[src/rtl/wash_program_ctrl_pkg.sv]
// Shared types and constants for the wash programme sequencer.
package wash_program_ctrl_pkg;

    // Phase encoding is also the value shown on the display port.
    typedef enum logic [3:0] {
        StIdle   = 4'd0,
        StFill   = 4'd1,
        StWash   = 4'd2,
        StDrain  = 4'd3,
        StRfill  = 4'd4,
        StRinse  = 4'd5,
        StRdrain = 4'd6,
        StSpin   = 4'd7,
        StDone   = 4'd8,
        StAbortd = 4'd9,
        StFault  = 4'd10
    } state_e;

    typedef enum logic [1:0] {
        ProgNormal    = 2'd0,
        ProgQuick     = 2'd1,
        ProgHeavy     = 2'd2,
        ProgNormalAlt = 2'd3
    } prog_e;

    localparam int unsigned RinsesStd   = 1;
    localparam int unsigned RinsesHeavy = 2;

    // Wash length scales with the programme: quick halves it, heavy doubles it.
    function automatic int unsigned wash_ticks(prog_e prog, int unsigned wash_t);
        case (prog)
            ProgQuick: return wash_t >> 1;
            ProgHeavy: return wash_t << 1;
            default:   return wash_t;
        endcase
    endfunction

    // States in which pause and abort are honoured.
    function automatic logic is_run(state_e s);
        return s inside {StFill, StWash, StDrain, StRfill, StRinse, StRdrain, StSpin};
    endfunction

endpackage

[src/rtl/wash_program_ctrl_if.sv]
// Front panel, level sensors and actuator drives of one drum.
interface wash_program_ctrl_if;
    logic       start;
    logic [1:0] prog_sel;
    logic       pause;
    logic       abort;
    logic       door_closed;
    logic       level_full;
    logic       level_empty;
    logic       fill_valve;
    logic       drain_pump;
    logic       motor_wash;
    logic       motor_spin;
    logic       door_lock;
    logic       done;
    logic       fault;
    logic [3:0] phase;

    modport master (
        output start, prog_sel, pause, abort, door_closed, level_full, level_empty,
        input  fill_valve, drain_pump, motor_wash, motor_spin, door_lock, done, fault, phase
    );

    modport slave (
        input  start, prog_sel, pause, abort, door_closed, level_full, level_empty,
        output fill_valve, drain_pump, motor_wash, motor_spin, door_lock, done, fault, phase
    );
endinterface

[src/rtl/wash_program_ctrl_phase_timer.sv]
// Tick prescaler plus phase down-counter shared by all timed phases.
module wash_program_ctrl_phase_timer #(
    parameter int unsigned TICK_DIV = 1000,
    parameter int unsigned TW       = 8
) (
    input  logic          clk,
    input  logic          reset,
    input  logic          load,
    input  logic          hold,
    input  logic [TW-1:0] load_val,
    output logic          zero
);
    localparam int unsigned PW = (TICK_DIV > 1) ? $clog2(TICK_DIV) : 1;

    logic [PW-1:0] pre_q;
    logic [TW-1:0] cnt_q;
    logic          tick;

    assign tick = !hold && (pre_q == PW'(TICK_DIV - 1));
    // High on the tick that takes the count to zero, so a phase of N ticks
    // leaves exactly N*TICK_DIV cycles after its entry edge.
    assign zero = tick && (cnt_q <= TW'(1));

    // Prescaler and counter restart on load, freeze on hold.
    always_ff @(posedge clk or posedge reset) begin
        if (reset) begin
            pre_q <= '0;
            cnt_q <= '0;
        end else if (load) begin
            pre_q <= '0;
            cnt_q <= load_val;
        end else if (!hold) begin
            if (tick) begin
                pre_q <= '0;
                if (cnt_q != '0) begin
                    cnt_q <= cnt_q - TW'(1);
                end
            end else begin
                pre_q <= pre_q + PW'(1);
            end
        end
    end
endmodule

[src/rtl/wash_program_ctrl.sv]
// Programme sequencer for one drum: fill, wash, drain, rinse(s), spin, done.
module wash_program_ctrl #(
    parameter int unsigned TICK_DIV = 1000,
    parameter int unsigned WASH_T   = 8,
    parameter int unsigned RINSE_T  = 4,
    parameter int unsigned SPIN_T   = 6,
    parameter int unsigned FILL_TO  = 10,
    parameter int unsigned DRAIN_TO = 10,
    parameter int unsigned TW       = 8
) (
    input logic                clk,
    input logic                reset,
    wash_program_ctrl_if.slave bus
);
    import wash_program_ctrl_pkg::*;

    state_e        state_q, state_d;
    prog_e         prog_q;
    logic [1:0]    rinse_q;
    logic          pause_q, pause_d;
    logic          run, locked, tmr_zero, tmr_load;
    logic [TW-1:0] tmr_val;
    logic          fill_valve_q, drain_pump_q, motor_wash_q, motor_spin_q;
    logic          door_lock_q, done_q, fault_q;

    assign run      = is_run(state_q);
    assign locked   = run || (state_q == StAbortd);
    assign pause_d  = bus.pause && is_run(state_d);
    assign tmr_load = (state_d != state_q);

    // Next state, in priority order: door, abort, timeout, pause, normal flow.
    always_comb begin
        state_d = state_q;
        if (locked && !bus.door_closed) begin
            state_d = StFault;
        end else if (run && bus.abort) begin
            state_d = StAbortd;
        end else if (tmr_zero &&
                     (state_q inside {StFill, StRfill, StDrain, StRdrain, StAbortd})) begin
            state_d = StFault;
        end else if (!pause_q) begin
            case (state_q)
                StIdle:   if (bus.start && bus.door_closed) state_d = StFill;
                StFill:   if (bus.level_full) state_d = StWash;
                StWash:   if (tmr_zero) state_d = StDrain;
                StDrain:  if (bus.level_empty) state_d = StRfill;
                StRfill:  if (bus.level_full) state_d = StRinse;
                StRinse:  if (tmr_zero) state_d = StRdrain;
                StRdrain: if (bus.level_empty) state_d = (rinse_q > 2'd1) ? StRfill : StSpin;
                StSpin:   if (tmr_zero) state_d = StDone;
                StDone:   state_d = StIdle;
                StAbortd: if (bus.level_empty) state_d = StIdle;
                StFault:  if (bus.abort && bus.level_empty) state_d = StIdle;
                default:  state_d = StIdle;
            endcase
        end
    end

    // Duration or sensor timeout loaded on entry to the next state.
    always_comb begin
        tmr_val = '0;
        case (state_d)
            StFill, StRfill:            tmr_val = TW'(FILL_TO);
            StDrain, StRdrain, StAbortd: tmr_val = TW'(DRAIN_TO);
            StWash:                     tmr_val = TW'(wash_ticks(prog_q, WASH_T));
            StRinse:                    tmr_val = TW'(RINSE_T);
            StSpin:                     tmr_val = TW'(SPIN_T);
            default:                    tmr_val = '0;
        endcase
    end

    wash_program_ctrl_phase_timer #(
        .TICK_DIV (TICK_DIV),
        .TW       (TW)
    ) u_phase_timer (
        .clk      (clk),
        .reset    (reset),
        .load     (tmr_load),
        .hold     (pause_q),
        .load_val (tmr_val),
        .zero     (tmr_zero)
    );

    // State, programme latch, rinse counter and registered Moore outputs.
    always_ff @(posedge clk or posedge reset) begin
        if (reset) begin
            state_q      <= StIdle;
            prog_q       <= ProgNormal;
            rinse_q      <= '0;
            pause_q      <= 1'b0;
            fill_valve_q <= 1'b0;
            drain_pump_q <= 1'b0;
            motor_wash_q <= 1'b0;
            motor_spin_q <= 1'b0;
            door_lock_q  <= 1'b0;
            done_q       <= 1'b0;
            fault_q      <= 1'b0;
        end else begin
            state_q <= state_d;
            pause_q <= pause_d;
            if (state_q == StIdle && state_d == StFill) begin
                prog_q  <= prog_e'(bus.prog_sel);
                rinse_q <= (prog_e'(bus.prog_sel) == ProgHeavy) ? 2'(RinsesHeavy)
                                                                 : 2'(RinsesStd);
            end else if (state_q == StRdrain && (state_d inside {StRfill, StSpin})) begin
                rinse_q <= rinse_q - 2'd1;
            end
            fill_valve_q <= (state_d inside {StFill, StRfill}) && !pause_d;
            drain_pump_q <= ((state_d inside {StDrain, StRdrain, StSpin}) && !pause_d) ||
                            (state_d == StAbortd);
            motor_wash_q <= (state_d inside {StWash, StRinse}) && !pause_d;
            motor_spin_q <= (state_d == StSpin) && !pause_d;
            door_lock_q  <= !(state_d inside {StIdle, StDone, StFault});
            done_q       <= (state_d == StDone);
            fault_q      <= (state_d == StFault);
        end
    end

    assign bus.fill_valve = fill_valve_q;
    assign bus.drain_pump = drain_pump_q;
    assign bus.motor_wash = motor_wash_q;
    assign bus.motor_spin = motor_spin_q;
    assign bus.door_lock  = door_lock_q;
    assign bus.done       = done_q;
    assign bus.fault      = fault_q;
    assign bus.phase      = state_q;
endmodule

[src/flat_wrapper.sv]
// flat-port wrapper written by rule: the top's interface ports become plain ports
module wash_program_ctrl_flat import wash_program_ctrl_pkg::*;
#(
    parameter int unsigned TICK_DIV = 1000,
    parameter int unsigned WASH_T   = 8,
    parameter int unsigned RINSE_T  = 4,
    parameter int unsigned SPIN_T   = 6,
    parameter int unsigned FILL_TO  = 10,
    parameter int unsigned DRAIN_TO = 10,
    parameter int unsigned TW       = 8
)
  (clk, reset, bus_start, bus_prog_sel, bus_pause, bus_abort, bus_door_closed, bus_level_full, bus_level_empty, bus_fill_valve, bus_drain_pump, bus_motor_wash, bus_motor_spin, bus_door_lock, bus_done, bus_fault, bus_phase);
  wash_program_ctrl_if bus_i ();
  input logic clk;
  input logic reset;
  input wire logic [$bits(bus_i.start)-1:0] bus_start;
  input wire logic [$bits(bus_i.prog_sel)-1:0] bus_prog_sel;
  input wire logic [$bits(bus_i.pause)-1:0] bus_pause;
  input wire logic [$bits(bus_i.abort)-1:0] bus_abort;
  input wire logic [$bits(bus_i.door_closed)-1:0] bus_door_closed;
  input wire logic [$bits(bus_i.level_full)-1:0] bus_level_full;
  input wire logic [$bits(bus_i.level_empty)-1:0] bus_level_empty;
  output wire logic [$bits(bus_i.fill_valve)-1:0] bus_fill_valve;
  output wire logic [$bits(bus_i.drain_pump)-1:0] bus_drain_pump;
  output wire logic [$bits(bus_i.motor_wash)-1:0] bus_motor_wash;
  output wire logic [$bits(bus_i.motor_spin)-1:0] bus_motor_spin;
  output wire logic [$bits(bus_i.door_lock)-1:0] bus_door_lock;
  output wire logic [$bits(bus_i.done)-1:0] bus_done;
  output wire logic [$bits(bus_i.fault)-1:0] bus_fault;
  output wire logic [$bits(bus_i.phase)-1:0] bus_phase;
  assign bus_i.start = bus_start;
  assign bus_i.prog_sel = bus_prog_sel;
  assign bus_i.pause = bus_pause;
  assign bus_i.abort = bus_abort;
  assign bus_i.door_closed = bus_door_closed;
  assign bus_i.level_full = bus_level_full;
  assign bus_i.level_empty = bus_level_empty;
  assign bus_fill_valve = bus_i.fill_valve;
  assign bus_drain_pump = bus_i.drain_pump;
  assign bus_motor_wash = bus_i.motor_wash;
  assign bus_motor_spin = bus_i.motor_spin;
  assign bus_door_lock = bus_i.door_lock;
  assign bus_done = bus_i.done;
  assign bus_fault = bus_i.fault;
  assign bus_phase = bus_i.phase;
  wash_program_ctrl #(.TICK_DIV(TICK_DIV), .WASH_T(WASH_T), .RINSE_T(RINSE_T), .SPIN_T(SPIN_T), .FILL_TO(FILL_TO), .DRAIN_TO(DRAIN_TO), .TW(TW)) u_core (.clk(clk), .reset(reset), .bus(bus_i));
endmodule
[config.mk]
export PLATFORM = ihp-sg13g2
export DESIGN_NAME = wash_program_ctrl_flat
export DESIGN_NICKNAME = d
export VERILOG_FILES = /design/src/rtl/wash_program_ctrl_pkg.sv /design/src/rtl/wash_program_ctrl_if.sv /design/src/rtl/wash_program_ctrl_phase_timer.sv /design/src/rtl/wash_program_ctrl.sv /design/src/flat_wrapper.sv
export SDC_FILE = /design/constraint.sdc
export NUM_CORES = 1
export LEC_CHECK = 0
export ABC_AREA = 1
export BUFFER_PORTS_ARGS = -buffer_cell sg13g2_buf_2
export CORE_MARGIN = 20
export CORE_UTILIZATION = 40
export DETAILED_ROUTE_END_ITERATION = 7
export PLACE_DENSITY = 0.64
export SYNTH_ARGS = -nofsm -noshare
export SYNTH_HDL_FRONTEND = slang
export SYNTH_SLANG_ARGS = --single-unit
[constraint.sdc]
create_clock -name clk -period 5.11 [get_ports clk]
set_input_delay 0.2555 -clock clk [delete_from_list [all_inputs] [get_ports clk]]
set_output_delay 0.2555 -clock clk [all_outputs]
set_load 0.02 [all_outputs]
[ihp-sg13g2_excerpts/config.mk]
# From ihp-sg13g2/config.mk (excerpt)
# A value set with ?= is a default, which the design's own settings replace.
export DONT_USE_CELLS += \
sg13g2_lgcp_1 \
sg13g2_sighold \
sg13g2_slgcp_1 \
sg13g2_dfrbp_2
export MIN_ROUTING_LAYER    ?= Metal2
export MAX_ROUTING_LAYER    ?= Metal5
[ihp-sg13g2_excerpts/tech.lef]
# From ihp-sg13g2/lef/sg13g2_tech.lef (excerpt)
LAYER Metal1
  TYPE ROUTING ;
  DIRECTION HORIZONTAL ;
  PITCH 0.42 ;
  WIDTH 0.16 ;
END Metal1
LAYER Metal2
  TYPE ROUTING ;
  DIRECTION VERTICAL ;
  PITCH 0.48 ;
  WIDTH 0.20 ;
END Metal2
LAYER Metal3
  TYPE ROUTING ;
  DIRECTION HORIZONTAL ;
  PITCH 0.42 ;
  WIDTH 0.20 ;
END Metal3
LAYER Metal4
  TYPE ROUTING ;
  DIRECTION VERTICAL ;
  PITCH 0.48 ;
  WIDTH 0.20 ;
END Metal4
LAYER Metal5
  TYPE ROUTING ;
  DIRECTION HORIZONTAL ;
  PITCH 0.42 ;
  WIDTH 0.20 ;
END Metal5
# From ihp-sg13g2/lef/sg13g2_stdcell.lef (excerpt)
SITE CoreSite
  CLASS CORE ;
  SIZE 0.48 BY 3.78 ;
END CoreSite
[ihp-sg13g2_excerpts/setRC.tcl]
# From ihp-sg13g2/setRC.tcl (excerpt)
# Resistance in kohm and capacitance in pF, per um of wire. Final timing uses extracted values instead.
set_layer_rc -layer Metal2 -resistance 2.53519E-03 -capacitance 1.69121E-04
set_layer_rc -layer Metal3 -resistance 1.54329E-03 -capacitance 1.82832E-04
set_layer_rc -layer Metal4 -resistance 6.31424E-04 -capacitance 1.66454E-04
set_layer_rc -layer Metal5 -resistance 6.84051E-04 -capacitance 8.57431E-05
set_wire_rc -signal -resistance 2.07259E-03 -capacitance 1.73072E-04
set_wire_rc -clock -resistance 2.48603E-03 -capacitance 1.44812E-04
[ihp-sg13g2_excerpts/cells.lib]
/* Excerpt of the cell library that the flow read, with its values unchanged. It holds, for a
   selection of cell families, the type with the most total area after synthesis of run 1. It also
   covers part of the worst setup path after synthesis of run 1. Delay tables are given for some
   arcs of that path, cut to the rows and columns near its slews and loads. Where several tables fit
   an arc's edges, the slowest sets its delay; tables that set no delay on this path are left out.
   Everything else is left out. */
/* ihp-sg13g2/lib/sg13g2_stdcell_typ_1p20V_25C.lib */
library (sg13g2_stdcell_typ_1p20V_25C) {
  delay_model : table_lookup;
  capacitive_load_unit (1,pf);
  leakage_power_unit : "1pW";
  time_unit : "1ns";
  voltage_unit : "1V";
  nom_temperature : 25;
  nom_voltage : 1.2;
  operating_conditions (sg13g2_stdcell_typ_1p20V_25C) {
    process : 1;
    temperature : 25;
    voltage : 1.2;
  }
  lu_table_template (TIMING_DELAY_7x7ds1) {
    variable_1 : input_net_transition;
    variable_2 : total_output_net_capacitance;
  }
  cell (sg13g2_and2_1) {
    area : 9.072;
    pin (X) {
      direction : "output";
      function : "(A*B)";
      max_capacitance : 0.3;
      timing () {
        related_pin : "B";
        timing_sense : positive_unate;
        timing_type : combinational;
        cell_rise (TIMING_DELAY_7x7ds1) {
          index_1 ("0.0966, 0.174");
          index_2 ("0.001, 0.0234");
          values ( \
            "0.101782, 0.171414", \
            "0.12286, 0.19369" \
          );
        }
      }
    }
    pin (A) {
      direction : "input";
      capacitance : 0.00254256;
    }
    pin (B) {
      direction : "input";
      capacitance : 0.00253612;
    }
  }
  cell (sg13g2_dfrbpq_1) {
    area : 48.9888;
    cell_leakage_power : 510.516;
    pin (Q) {
      direction : "output";
      function : "IQ";
      max_capacitance : 0.3;
      timing () {
        related_pin : "CLK";
        timing_sense : non_unate;
        timing_type : rising_edge;
        cell_rise (TIMING_DELAY_7x7ds1) {
          index_1 ("0.0186, 0.0966");
          index_2 ("0.039, 0.0648");
          values ( \
            "0.264872, 0.336742", \
            "0.303134, 0.374646" \
          );
        }
      }
    }
    pin (CLK) {
      direction : "input";
      capacitance : 0.00276968;
    }
    pin (D) {
      direction : "input";
      capacitance : 0.00141962;
    }
    pin (RESET_B) {
      direction : "input";
      capacitance : 0.00508666;
    }
    ff (IQ,IQN) {
      clear : "RESET_B'";
      clocked_on : "CLK";
      next_state : "D";
    }
  }
  cell (sg13g2_inv_1) {
    area : 5.4432;
    cell_leakage_power : 63.0032;
    pin (Y) {
      direction : "output";
      function : "!(A)";
      max_capacitance : 0.3;
    }
    pin (A) {
      direction : "input";
      capacitance : 0.00286745;
    }
  }
  cell (sg13g2_nand2_1) {
    area : 7.2576;
    cell_leakage_power : 81.2456;
    pin (Y) {
      direction : "output";
      function : "!(A*B)";
      max_capacitance : 0.3;
    }
    pin (A) {
      direction : "input";
      capacitance : 0.00288593;
    }
    pin (B) {
      direction : "input";
      capacitance : 0.00297812;
    }
  }
  cell (sg13g2_nand2_2) {
    area : 10.8864;
    pin (Y) {
      direction : "output";
      function : "!(A*B)";
      max_capacitance : 0.6;
      timing () {
        related_pin : "B";
        timing_sense : negative_unate;
        timing_type : combinational;
        cell_fall (TIMING_DELAY_7x7ds1) {
          index_1 ("0.0186, 0.0966");
          index_2 ("0.001, 0.0468");
          values ( \
            "0.0335398, 0.133185", \
            "0.0573555, 0.170153" \
          );
        }
      }
    }
    pin (A) {
      direction : "input";
      capacitance : 0.00559162;
    }
    pin (B) {
      direction : "input";
      capacitance : 0.00571313;
    }
  }
  cell (sg13g2_nor2_1) {
    area : 7.2576;
    cell_leakage_power : 82.9235;
    pin (Y) {
      direction : "output";
      function : "!(A+B)";
      max_capacitance : 0.3;
      timing () {
        related_pin : "B";
        timing_sense : negative_unate;
        timing_type : combinational;
        cell_rise (TIMING_DELAY_7x7ds1) {
          index_1 ("0.0186, 0.0966, 0.174");
          index_2 ("0.001, 0.0234");
          values ( \
            "0.0354437, 0.167884", \
            "0.0583183, 0.203188", \
            "0.0706742, 0.236449" \
          );
        }
      }
    }
    pin (A) {
      direction : "input";
      capacitance : 0.00304068;
    }
    pin (B) {
      direction : "input";
      capacitance : 0.00291906;
    }
  }
  cell (sg13g2_xnor2_1) {
    area : 14.5152;
    pin (Y) {
      direction : "output";
      function : "!(A^B)";
      max_capacitance : 0.3;
      timing () {
        related_pin : "B";
        timing_sense : positive_unate;
        timing_type : combinational;
        when : "A";
        cell_rise (TIMING_DELAY_7x7ds1) {
          index_1 ("0.0186, 0.0966");
          index_2 ("0.001, 0.0234");
          values ( \
            "0.0680719, 0.134896", \
            "0.100331, 0.168662" \
          );
        }
      }
    }
    pin (A) {
      direction : "input";
      capacitance : 0.00562179;
    }
    pin (B) {
      direction : "input";
      capacitance : 0.00508831;
    }
  }
}
# Word level (Yosys, flattened, before mapping)
# Index checks and enable logic that the tools add are counted.
# totals
input_bits	10
ff_bits	34
wordCells	107
# classes
order_cmp	2
n_mux	28
n_eq_ne	25
n_reduce_logical	36
n_addsub	3
# op_table
operator	n
two-way mux 4 bit	14
case mux 4 bit (10 select lines)	1
equality test 4 x 3 -> 1 bit (second input constant)	8
two-way mux 8 bit	4
case mux 8 bit (4 select lines)	1
two-way mux 10 bit	3
equality test 4 bit (second input constant)	5
equality test 4 x 2 -> 1 bit (second input constant)	4
logical AND 1 bit	14
nonzero test 7 bit	2
nonzero test 2 bit	6
adder 10 x 1 -> 10 bit (second input constant)	1
equality test 10 bit (second input constant)	1
case mux 5 bit (2 select lines)	1
equality test 4 x 1 -> 1 bit (second input constant)	2
<= comparator 8 x 1 -> 1 bit (second input constant)	1
zero test 4 bit	2
two-way mux 2 bit	4
nonzero test 8 bit	1
subtractor 8 x 1 -> 8 bit (second input constant)	1
nonzero test 3 bit	2
nonzero test 5 bit	1
OR reduction 5 bit	1
equality test 2 bit (second input constant)	2
other kinds (8)	12

# Depth between registers and ports, before layout
# Gate-level depths: netlist of run 1.
# depth
ltp_word	15
ltp_mapped	23
depth_no_buf	21

# Hierarchy
# From an unflattened synthesis of run 1, not the netlist that was laid out.
# hier_totals
cells_unflattened	315
area_unflattened_um2	4036.9
# modules_own_cells
mod	area_each_um2	cells_each	n_inst
wash_program_ctrl	2159.1	179	1
wash_program_ctrl_phase_timer	1877.9	136	1

# Least setup slack after synthesis of run 1
# Ideal clock, no wire load.
# synth_timing
path_kind	register to register
startpoint	register u_core.state_q[1], in the netlist u_core.bus.phase[1]
endpoint	register u_core.u_phase_timer.cnt_q[1]
slack_ps	3393
t_arrival_ps	1600
stages_incl_launch_ff	18
setup_ps	117
required_time_ps	4993
cell_sequence	dfrbpq_1 -> inv_1 -> nor2_1 -> and2_1 -> nand2_1 -> nand2_1 -> nor2_1 -> nand3_1 -> nand2_1 -> nand2_1 -> nand2_2 -> nand2_2 -> xnor2_1 -> nand2_2 -> nor2_2 -> nand2b_2 -> nand2_1 -> nand2_1
# synth_between
elab_chain_len	10
elab_cells_between_ends	47
# synth_lines
item	line	text
from (decl)	wash_program_ctrl.sv:17	state_e state_q, state_d;
from (signal assigned)	wash_program_ctrl.sv:87	state_q <= StIdle;
from (signal assigned)	wash_program_ctrl.sv:99	state_q <= state_d;
equality test 4 bit, or another cell as far along	wash_program_ctrl.sv:42	case (state_q)
case mux 4 bit (10 select lines) or nonzero test 5 bit (tied branches)	wash_program_ctrl.sv:42, wash_program_ctrl.sv:39	
two-way mux 4 bit or logical AND 1 bit (tied branches)	wash_program_ctrl.sv:41, wash_program_ctrl.sv:38	
two-way mux 4 bit	wash_program_ctrl.sv:38	end else if (tmr_zero &&
two-way mux 4 bit	wash_program_ctrl.sv:36	end else if (run && bus.abort) begin
two-way mux 4 bit (*)	wash_program_ctrl.sv:34	if (locked && !bus.door_closed) begin
net u_core.state_d[1]	wash_program_ctrl.sv:17	
equality test 4 bit, or another cell as far along	wash_program_ctrl.sv:62	case (state_d)
OR reduction 5 bit (no line)	n/a	
case mux 8 bit (4 select lines)	wash_program_ctrl.sv:62	
two-way mux 8 bit	wash_program_ctrl_phase_timer.sv:29	end else if (load) begin
to (signal assigned)	wash_program_ctrl_phase_timer.sv:31	cnt_q <= load_val;
to (signal assigned)	wash_program_ctrl_phase_timer.sv:36	cnt_q <= cnt_q - TW'(1);
to (decl)	wash_program_ctrl_phase_timer.sv:16	logic [TW-1:0] cnt_q;
# Mark *: on every way through the listed nets, which the timed path passes. The rest lies on a longest branch.
# A chain may end at the register's enable or synchronous reset.

# Final worst setup path of run 1
# layout_timing
startpoint	register u_core.state_q[1], in the netlist u_core.bus.phase[1]
endpoint	register u_core.u_phase_timer.pre_q[7]
# layout_between
elab_chain_len	8
elab_cells_between_ends	34
# layout_lines
item	line	text
equality test 4 bit, or another cell as far along	wash_program_ctrl.sv:42	
case mux 4 bit (10 select lines) or nonzero test 5 bit (tied branches)	wash_program_ctrl.sv:42, wash_program_ctrl.sv:39	
two-way mux 4 bit or logical AND 1 bit (tied branches)	wash_program_ctrl.sv:41, wash_program_ctrl.sv:38	
two-way mux 4 bit	wash_program_ctrl.sv:38	
two-way mux 4 bit	wash_program_ctrl.sv:36	
two-way mux 4 bit (*)	wash_program_ctrl.sv:34	
net u_core.state_d[1]	wash_program_ctrl.sv:17	
inequality test 4 bit (*)	wash_program_ctrl.sv:29	assign tmr_load = (state_d != state_q);
inequality test 2 bit (no line) or two-way mux 10 bit (tied branches)	n/a	
to (signal assigned)	wash_program_ctrl_phase_timer.sv:39	pre_q <= pre_q + PW'(1);
to (decl)	wash_program_ctrl_phase_timer.sv:15	logic [PW-1:0] pre_q;
# Marked as above.

# Use of the excerpt's cells after synthesis of run 1
# synth_cells_by_type
cell_type	n	area_um2
dfrbpq_1	34	1665.6
nand2_1	90	653.2
nor2_1	46	333.8
inv_1	39	212.3
xnor2_1	9	130.6
nand2_2	9	98.0
and2_1	2	18.1
types not in the excerpt (18)	105	1039.7
all cells	334	4151.3

# Slew, load and delay along the worst setup path after synthesis of run 1
# Ideal clock, no wire load.
# synth_launch
path_kind	register to register
launch_clock_arrival_ns	0.0000
# synth_path_arcs
cell_type	arc	edge_in_out	input_slew_ns	fanout	load_pF	cell_delay_ns	t_out_ns
dfrbpq_1	CLK->Q	rise->rise	0.0000	8	0.0464	0.2764	0.2764
inv_1	A->Y	rise->fall	0.1952	5	0.0172	0.1296	0.4059
nor2_1	B->Y	fall->rise	0.0931	3	0.0086	0.1064	0.5124
and2_1	B->X	rise->rise	0.0999	3	0.0089	0.1274	0.6398
nand2_1	A->Y	rise->fall	0.0527	1	0.0028	0.0485	0.6883
nand2_1	A->Y	fall->rise	0.0353	1	0.0030	0.0334	0.7217
nor2_1	A->Y	rise->fall	0.0402	1	0.0028	0.0371	0.7588
nand3_1	A->Y	fall->rise	0.0242	1	0.0029	0.0329	0.7917
nand2_1	A->Y	rise->fall	0.0378	2	0.0059	0.0573	0.8490
nand2_1	A->Y	fall->rise	0.0487	1	0.0057	0.0460	0.8950
nand2_2	A->Y	rise->fall	0.0487	5	0.0174	0.0747	0.9697
nand2_2	A->Y	fall->rise	0.0672	5	0.0174	0.0612	1.0308
xnor2_1	B->Y	rise->rise	0.0593	1	0.0060	0.0999	1.1307
nand2_2	B->Y	rise->fall	0.0962	4	0.0173	0.0974	1.2281
nor2_2	B->Y	fall->rise	0.0691	9	0.0298	0.1403	1.3684
nand2b_2	A_N->Y	rise->rise	0.1424	6	0.0176	0.1483	1.5166
nand2_1	A->Y	rise->fall	0.0566	1	0.0029	0.0498	1.5664
nand2_1	B->Y	fall->rise	0.0362	1	0.0014	0.0335	1.5999
# synth_path_end
t_arrival_ns	1.5999
required_time_ns	4.9934
slack_ns	3.3935

==> results.py, run 1 <==
metrics = {
    "grt": {
        "grt-ovfl-total": 0,
        "grt_pass1_wl_um": 12000,
        "antenna_found_initial": 0,
        "grt_max_degree": 9,
        "gr-usage-all-layers": 0.0530,
        "first_global_vias": 2140,
    },
    "timing": {
        "clock.fmax_mhz": 458,
        "finalCritPeriodShare": 0.427,
        "rsz0062_at_grt": "no",
        "worstMarginPinSlew_ns": 0.252,
        "worst_slew_margin_rel": 0.899,
        "hold_viol": 0,
        "report.final.setup_viol": 0,
        "finalSetupTns_ns": 0,
        "fin_skew_ns": 0.00906,
        "drv_fanout": 0,
        "drv_slew": 0,
        "layout_min_cycle_time_ns": 2.18,
    },
    "synth": {
        "yosysTopAreaCellShare": 0.401,
        "yosysTopAreaCell": "dfrbpq_1",
        "synth.net_count": 344,
        "avgSynthCellArea_um2": 12.4,
        "synthTopCellsByArea": "dfrbpq_1 (40%), nand2_1 (16%), nor2_1 (8.0%)",
        "ys_seq_area_frac": 0.401,
        "yosys_warnings": 1,
        "synth_cells": 334,
        "synth-seq-cells": 34,
        "netlist_area_um2": 4150,
        "yosys.cell_types.count": 25,
    },
    "floorplan": {
        "initial_core_util": 0.417,
        "num_rows": 26,
        "chipHeight_um": 142,
        "core_um2": 9950,
        "io_pins": 21,
        "tapCellCount": 0,
        "die_area_um2": 20100,
        "die_w_um": 142,
    },
    "detailed_routing": {
        "drt_iter0_markers": 135,
        "dr_wl_metal4_um": 112,
        "detail_route.vias_per_cell": 5.57,
        "drc": 0,
        "drtAntennaViolNets": 0,
        "wl_per_cell_um": 19.6,
        "num_vias": 2094,
        "metal3_length_um": 3300,
        "drt-metal2-wl_um": 3950,
        "dr.pass1.iters": 4,
        "postRouteWirelength_um": 7360,
    },
    "cells_and_area": {
        "nets": 382,
        "n_antenna_cell": 0,
        "syn_to_final_growth_pct": 8.78,
        "fillers": 625,
        "postLayoutCoreUtil": 0.454,
        "drive_gt1_frac": 0.141,
        "final_cell_area_um2": 4520,
    },
    "critical_path": {
        "startpoint_type": "register",
        "arrival_ns": 2.27,
        "crit_start": "u_core.bus.phase[1]",
        "required_ns": 5.20,
        "crit_path_end_kind": "register",
        "reg2reg_slack_ns": 2.93,
        "timing.rr.start": "u_core.bus.phase[1]",
        "crit_fanout": 8,
        "critical_path_class": "reg2reg",
    },
    "pwr": {
        "powerDensity_nw_per_um2": 265,
        "p_leak_uw": 0.353,
        "peakVddDrop_mv": 3.19,
    },
    "cts": {
        "cts_hold_buf": 0,
        "clk_latency_ns": 0.23,
        "clock_sinks": 34,
        "numCtsBuffers": 9,
        "clockRootBuffer": "buf_4",
        "clock_path_buffers": 2,
        "cts_tree": "done",
        "cts_resized": 0,
        "clk_pin_slew_ns": 0.04,
        "cts_setup_buffers": 0,
        "htreeDepth": 3,
    },
    "min_path": {
        "holdCritPathClass": "in2reg",
        "min_from": "bus_pause",
    },
    "run": {
        "drv_cap": 0,
    },
    "placement": {
        "gp_congestion": 0.493,
        "io_buffers": 20,
        "placed_area_um2": 4350,
        "place.detailed.hpwl_um": 5890,
    },
    "status": {
        "status": "finished, final reports clean",
    },
}
-- state kept, by name, summed over array words and instances (netlist names), 2 cells and up --
name	flops
u_core.u_phase_timer.pre_q	10
u_core.u_phase_timer.cnt_q	8
u_core.bus.phase	4
u_core.prog_q	2
u_core.rinse_q	2
-- layout by cell type (no fill, tap or decap), drive strengths merged, types with 2 or more instances in the layout --
master  Yosys  final
o21ai      17     17
nand3      20     20
buf         3     39
nor2       52     52
a21oi      20     20
dfrbpq     34     34
nand2b      4      4
nand2      99     99
nor3        9      9
inv        42     48
nor2b      15     15
nand4       5      5
and2        2      2
xnor2       9      9
-- cell families after synthesis --
| logic type | share of synthesized area |
|---|---|
| AOI/OAI and AO/OA | 0.0852 |
| xor gates and xnor gates | 0.0315 |
| buffers and inverters | 0.0717 |
| DFF | 0.401 |
| and+or+nand+nor | 0.410 |
-- synth_stat cells --
cell type,number
nand2b_2,1
nand3_1,20
xnor2_1,9
inv_2,2
a21oi_2,1
dfrbpq_1,34
and2_1,2
buf_4,2
nand4_1,5
nand3b_1,1
nand2_1,90
nor3_1,9
a21o_1,1
inv_1,39
a21oi_1,19
nor2b_1,11
inv_8,1
nand2_2,9
nand2b_1,3
and3_1,1
nor2b_2,4
nor2_2,6
o21ai_1,17
buf_8,1
nor2_1,46
-- metal layers --
metal	GRT usage	vias to the layer above	share of wire
Metal1	-	1158	-
Metal2	0.131	908	0.54
Metal3	0.0864	28	0.45
Metal4	0	0	0.015
Metal5	0	-	0
-- area by class of cell --
type / count / area (um2) / area share
clock buffer: 9 / 131 / 0.0289
clock inverter: 6 / 32.7 / 0.00723
inverter: 42 / 245 / 0.0542
multi-input combinational: 255 / 2190 / 0.485
sequential: 34 / 1670 / 0.369
timing repair buffer: 30 / 254 / 0.0562
-- worst paths after layout --
check                                           endpoint  cells after the start
hold reg to reg            u_core.u_phase_timer.cnt_q[7]                      2
setup / recovery           u_core.u_phase_timer.pre_q[7]                     18
hold / removal                     u_core.bus.motor_spin                      2
max in group asynchronous                u_core.bus.done                      3
setup reg to reg           u_core.u_phase_timer.pre_q[7]                     18
min in group asynchronous  u_core.u_phase_timer.cnt_q[3]                      2
-- power breakdown --
group	internal, uW	switching [uW]
clock network	68.0	67.4
logic	194	364
registers	465	37.2
total	726	468
-- worst max-delay path: stages (launching register included) --
cell and delay [ns]:
dfrbpq_1 0.29, inv_1 0.16, nor2_1 0.13, and2_1 0.14, nand2_1 0.06, nand2_1 0.04, nor2_1 0.05, nand3_1 0.04
nand2_1 0.08, nand2_1 0.06, nand2_2 0.09, nand2_2 0.07, xnor2_1 0.11, nand2_2 0.14, buf_1 0.16, nor2_2 0.11
buf_1 0.16, nand3_1 0.11, o21ai_1 0.05
-- through the flow --
stage                     hold slack [ns]  instances  setup slack [ns]  total power (uW)
after global routing                0.158        376              2.65              1290
after global placement              0.270        361              2.94              1060
after CTS                           0.165        376              2.93              1200
after floorplan                     0.246        334              3.39               935
after detailed placement            0.271        361              2.95              1060
final                               0.177        376              2.93              1190
Note: power is estimated with default switching activity, not from simulation.
==> inputs of run 2 (changes only) <==
==> constraint.sdc (replaced) <==
create_clock -name clk -period 2.1 [get_ports clk]
set_input_delay 0.105 -clock clk [delete_from_list [all_inputs] [get_ports clk]]
set_output_delay 0.105 -clock clk [all_outputs]
set_load 0.02 [all_outputs]
==> run 2 against run 1 <==
  * Core utilization grew 1.1 points
  * Critical path depth down 4
  * Largest power group unchanged
  * Sequential share of layout area fell by 0.76 points
  * Routed wire length up 5.7%
  * Register-to-register slack lost 2.7 ns
  * Cell area is 2.3% higher
  * Highest routed layer unchanged
==> results.py, run 2 (synthesis results as in run 1) <==
metrics = {
    "cells_and_area": {
        "ff_latch_area_um2": 1670,
        "drive_gt1_frac": 0.161,
        "nets": 392,
        "syn_to_final_growth_pct": 11.3,
        "multi_input_area_um2": 2200,
        "final_cell_mix": "nand2_1 (90), inv_1 (44), nor2_1 (42)",
        "layout_commonest_cell": "nand2_1",
        "largest_register_ffs": 10,
        "n_antenna_cell": 0,
        "fillers": 620,
        "largest_register": "u_core.u_phase_timer.pre_q",
    },
    "floorplan": {
        "core_um2": 9950,
        "initial_core_util": 0.417,
        "io_pins": 21,
        "die_w_um": 142,
        "chipHeight_um": 142,
        "die_area_um2": 20100,
        "tapCellCount": 0,
        "num_rows": 26,
    },
    "critical_path": {
        "startpoint_type": "register",
        "timing.rr.start": "u_core.u_phase_timer.cnt_q[3]",
        "crit_path_top_delay_cell": "dfrbpq_1",
        "reg2reg_slack_ns": 0.21,
        "critPathTopFamily": "simple AND/OR/NAND/NOR gates",
        "critical_path_class": "reg2reg",
        "slowest_delay_ns": 0.21,
        "arrival_ns": 2.00,
        "cp_common_cell": "nand2_1",
        "crit_start": "u_core.u_phase_timer.cnt_q[3]",
        "endpoint": "u_core.rinse_q[1]",
        "worstReg2RegEnd": "u_core.rinse_q[1]",
        "critPathBufInv": 0,
        "path_cells": "nor3_1, nor2b_2, nand2_2, nand2_1, nand2_1, nand2_1, a21oi_1, nor2_2, nand2_2, nor2_2, nand2b_1, o21ai_1, nand2_1, o21ai_1",
        "crit_path_end_kind": "register",
        "required_ns": 2.21,
        "r2r_cells": 14,
        "crit_fanout": 6,
        "cp.depth": 14,
    },
    "placement": {
        "io_buffers": 20,
        "gp_congestion": 0.490,
        "place.detailed.hpwl_um": 5920,
    },
    "timing": {
        "layout_min_cycle_time_ns": 1.89,
        "hold_viol": 0,
        "finalCritPeriodShare": 0.901,
        "finalSetupTns_ns": 0,
        "drv_fanout": 0,
        "worstMarginPinSlew_ns": 0.228,
        "report.final.setup_viol": 0,
        "rsz0062_at_grt": "no",
        "clock.fmax_mhz": 528,
        "fin_skew_ns": 0.00505,
        "worst_slew_margin_rel": 0.909,
        "drv_slew": 0,
    },
    "grt": {
        "grt_use_metal3": 0.0907,
        "grt_pass1_wl_um": 12800,
        "antenna_found_initial": 0,
        "metal4_usage": 0.00118,
        "grt-ovfl-total": 0,
        "grt_max_degree": 9,
        "grt_use_metal2": 0.143,
        "grt_busiest_layer": "Metal2",
        "gr-usage-all-layers": 0.0571,
        "first_global_vias": 2204,
    },
    "pwr": {
        "p_leak_uw": 0.349,
        "totalPowerFinal_uw": 3010,
        "peakVddDrop_mv": 8.53,
        "powerDensity_nw_per_um2": 651,
    },
    "cts": {
        "clk_latency_ns": 0.23,
        "htreeDepth": 3,
        "clk_pin_slew_ns": 0.04,
        "clockRootBuffer": "buf_4",
        "numCtsBuffers": 9,
        "clock_path_buffers": 2,
        "cts_tree": "done",
        "clock_sinks": 34,
    },
    "detailed_routing": {
        "dr.pass1.iters": 4,
        "drc": 0,
        "drtAntennaViolNets": 0,
        "postRouteWirelength_um": 7770,
        "wl_per_cell_um": 20.1,
        "drt_iter0_markers": 132,
        "num_vias": 2206,
        "detail_route.vias_per_cell": 5.72,
    },
    "min_path": {
        "min_from": "bus_prog_sel[1]",
        "holdCritPathClass": "in2reg",
    },
    "status": {
        "status": "finished, final reports clean",
    },
    "run": {
        "drv_cap": 0,
    },
}
run 2: changes by cell type in the layout (fill, tap and decap cells not counted):
cell / previous run / this run
buf_2: 20 / 22
dfrbpq_1: 34 / 32
nor2_1: 46 / 42
inv_2: 2 / 3
nor2_2: 6 / 10
dlygate4sd3_1: 0 / 1
buf_1: 10 / 17
inv_1: 45 / 44
dfrbpq_2: 0 / 2
run 2: timing repair:
action                     4_1_cts  5_1_grt
hold endpoints to repair         0        1
hold buffers                     0        1
setup endpoints to repair        0       15
gates resized for setup          0        9
setup buffers                    0        8
run 2: layer usage:
| layer | vias up | share of wire | wire length [um] |
|---|---|---|---|
| Metal1 | 1176 | - | - |
| Metal2 | 979 | 0.53 | 4090 |
| Metal3 | 51 | 0.44 | 3390 |
| Metal4 | 0 | 0.038 | 296 |
| Metal5 | - | 0 | 0 |
run 2: final cells by class:
type	count	share of cell area
flip-flops and latches	34	0.361
multi-input cells	255	0.477
repair buffers	40	0.0734
clock buffers	9	0.0283
inverters	42	0.0534
clock inverters	6	0.00707
run 2: power breakdown:
group | switching, uW | internal, uW
clock network | 172 | 166
registers | 96.2 | 1130
logic | 927 | 510
total | 1200 | 1810
run 2: worst min-delay path, stage by stage:
cell     delay (ns)
buf_2          0.06
inv_1          0.05
a21oi_1        0.06
run 2: how the worst min path moves through the flow:
stage	to	slack (ns)	depth (start not counted)
after CTS	u_core.bus.motor_spin	0.009	2
after global placement	u_core.u_phase_timer.cnt_q[7]	0.26	2
after floorplan	u_core.bus.motor_spin	0.18	1
after detailed placement	u_core.bus.motor_spin	0.26	2
final	u_core.prog_q[1]	0.07	3
after global routing	u_core.prog_q[1]	0.06	3
run 2: through the flow:
step,worst slack [ns],instances,area (um2),hold slack (ns),util
2_1_floorplan,0.383,334,4150,0.182,-
3_3_place_gp,0.122,362,4360,0.259,0.438
3_5_place_dp,0.130,362,4360,0.259,0.438
4_1_cts,0.110,377,4520,0.00941,0.454
5_1_grt,0.00100,386,4620,0.0581,0.464
6_report,0.207,386,4620,0.0676,0.464
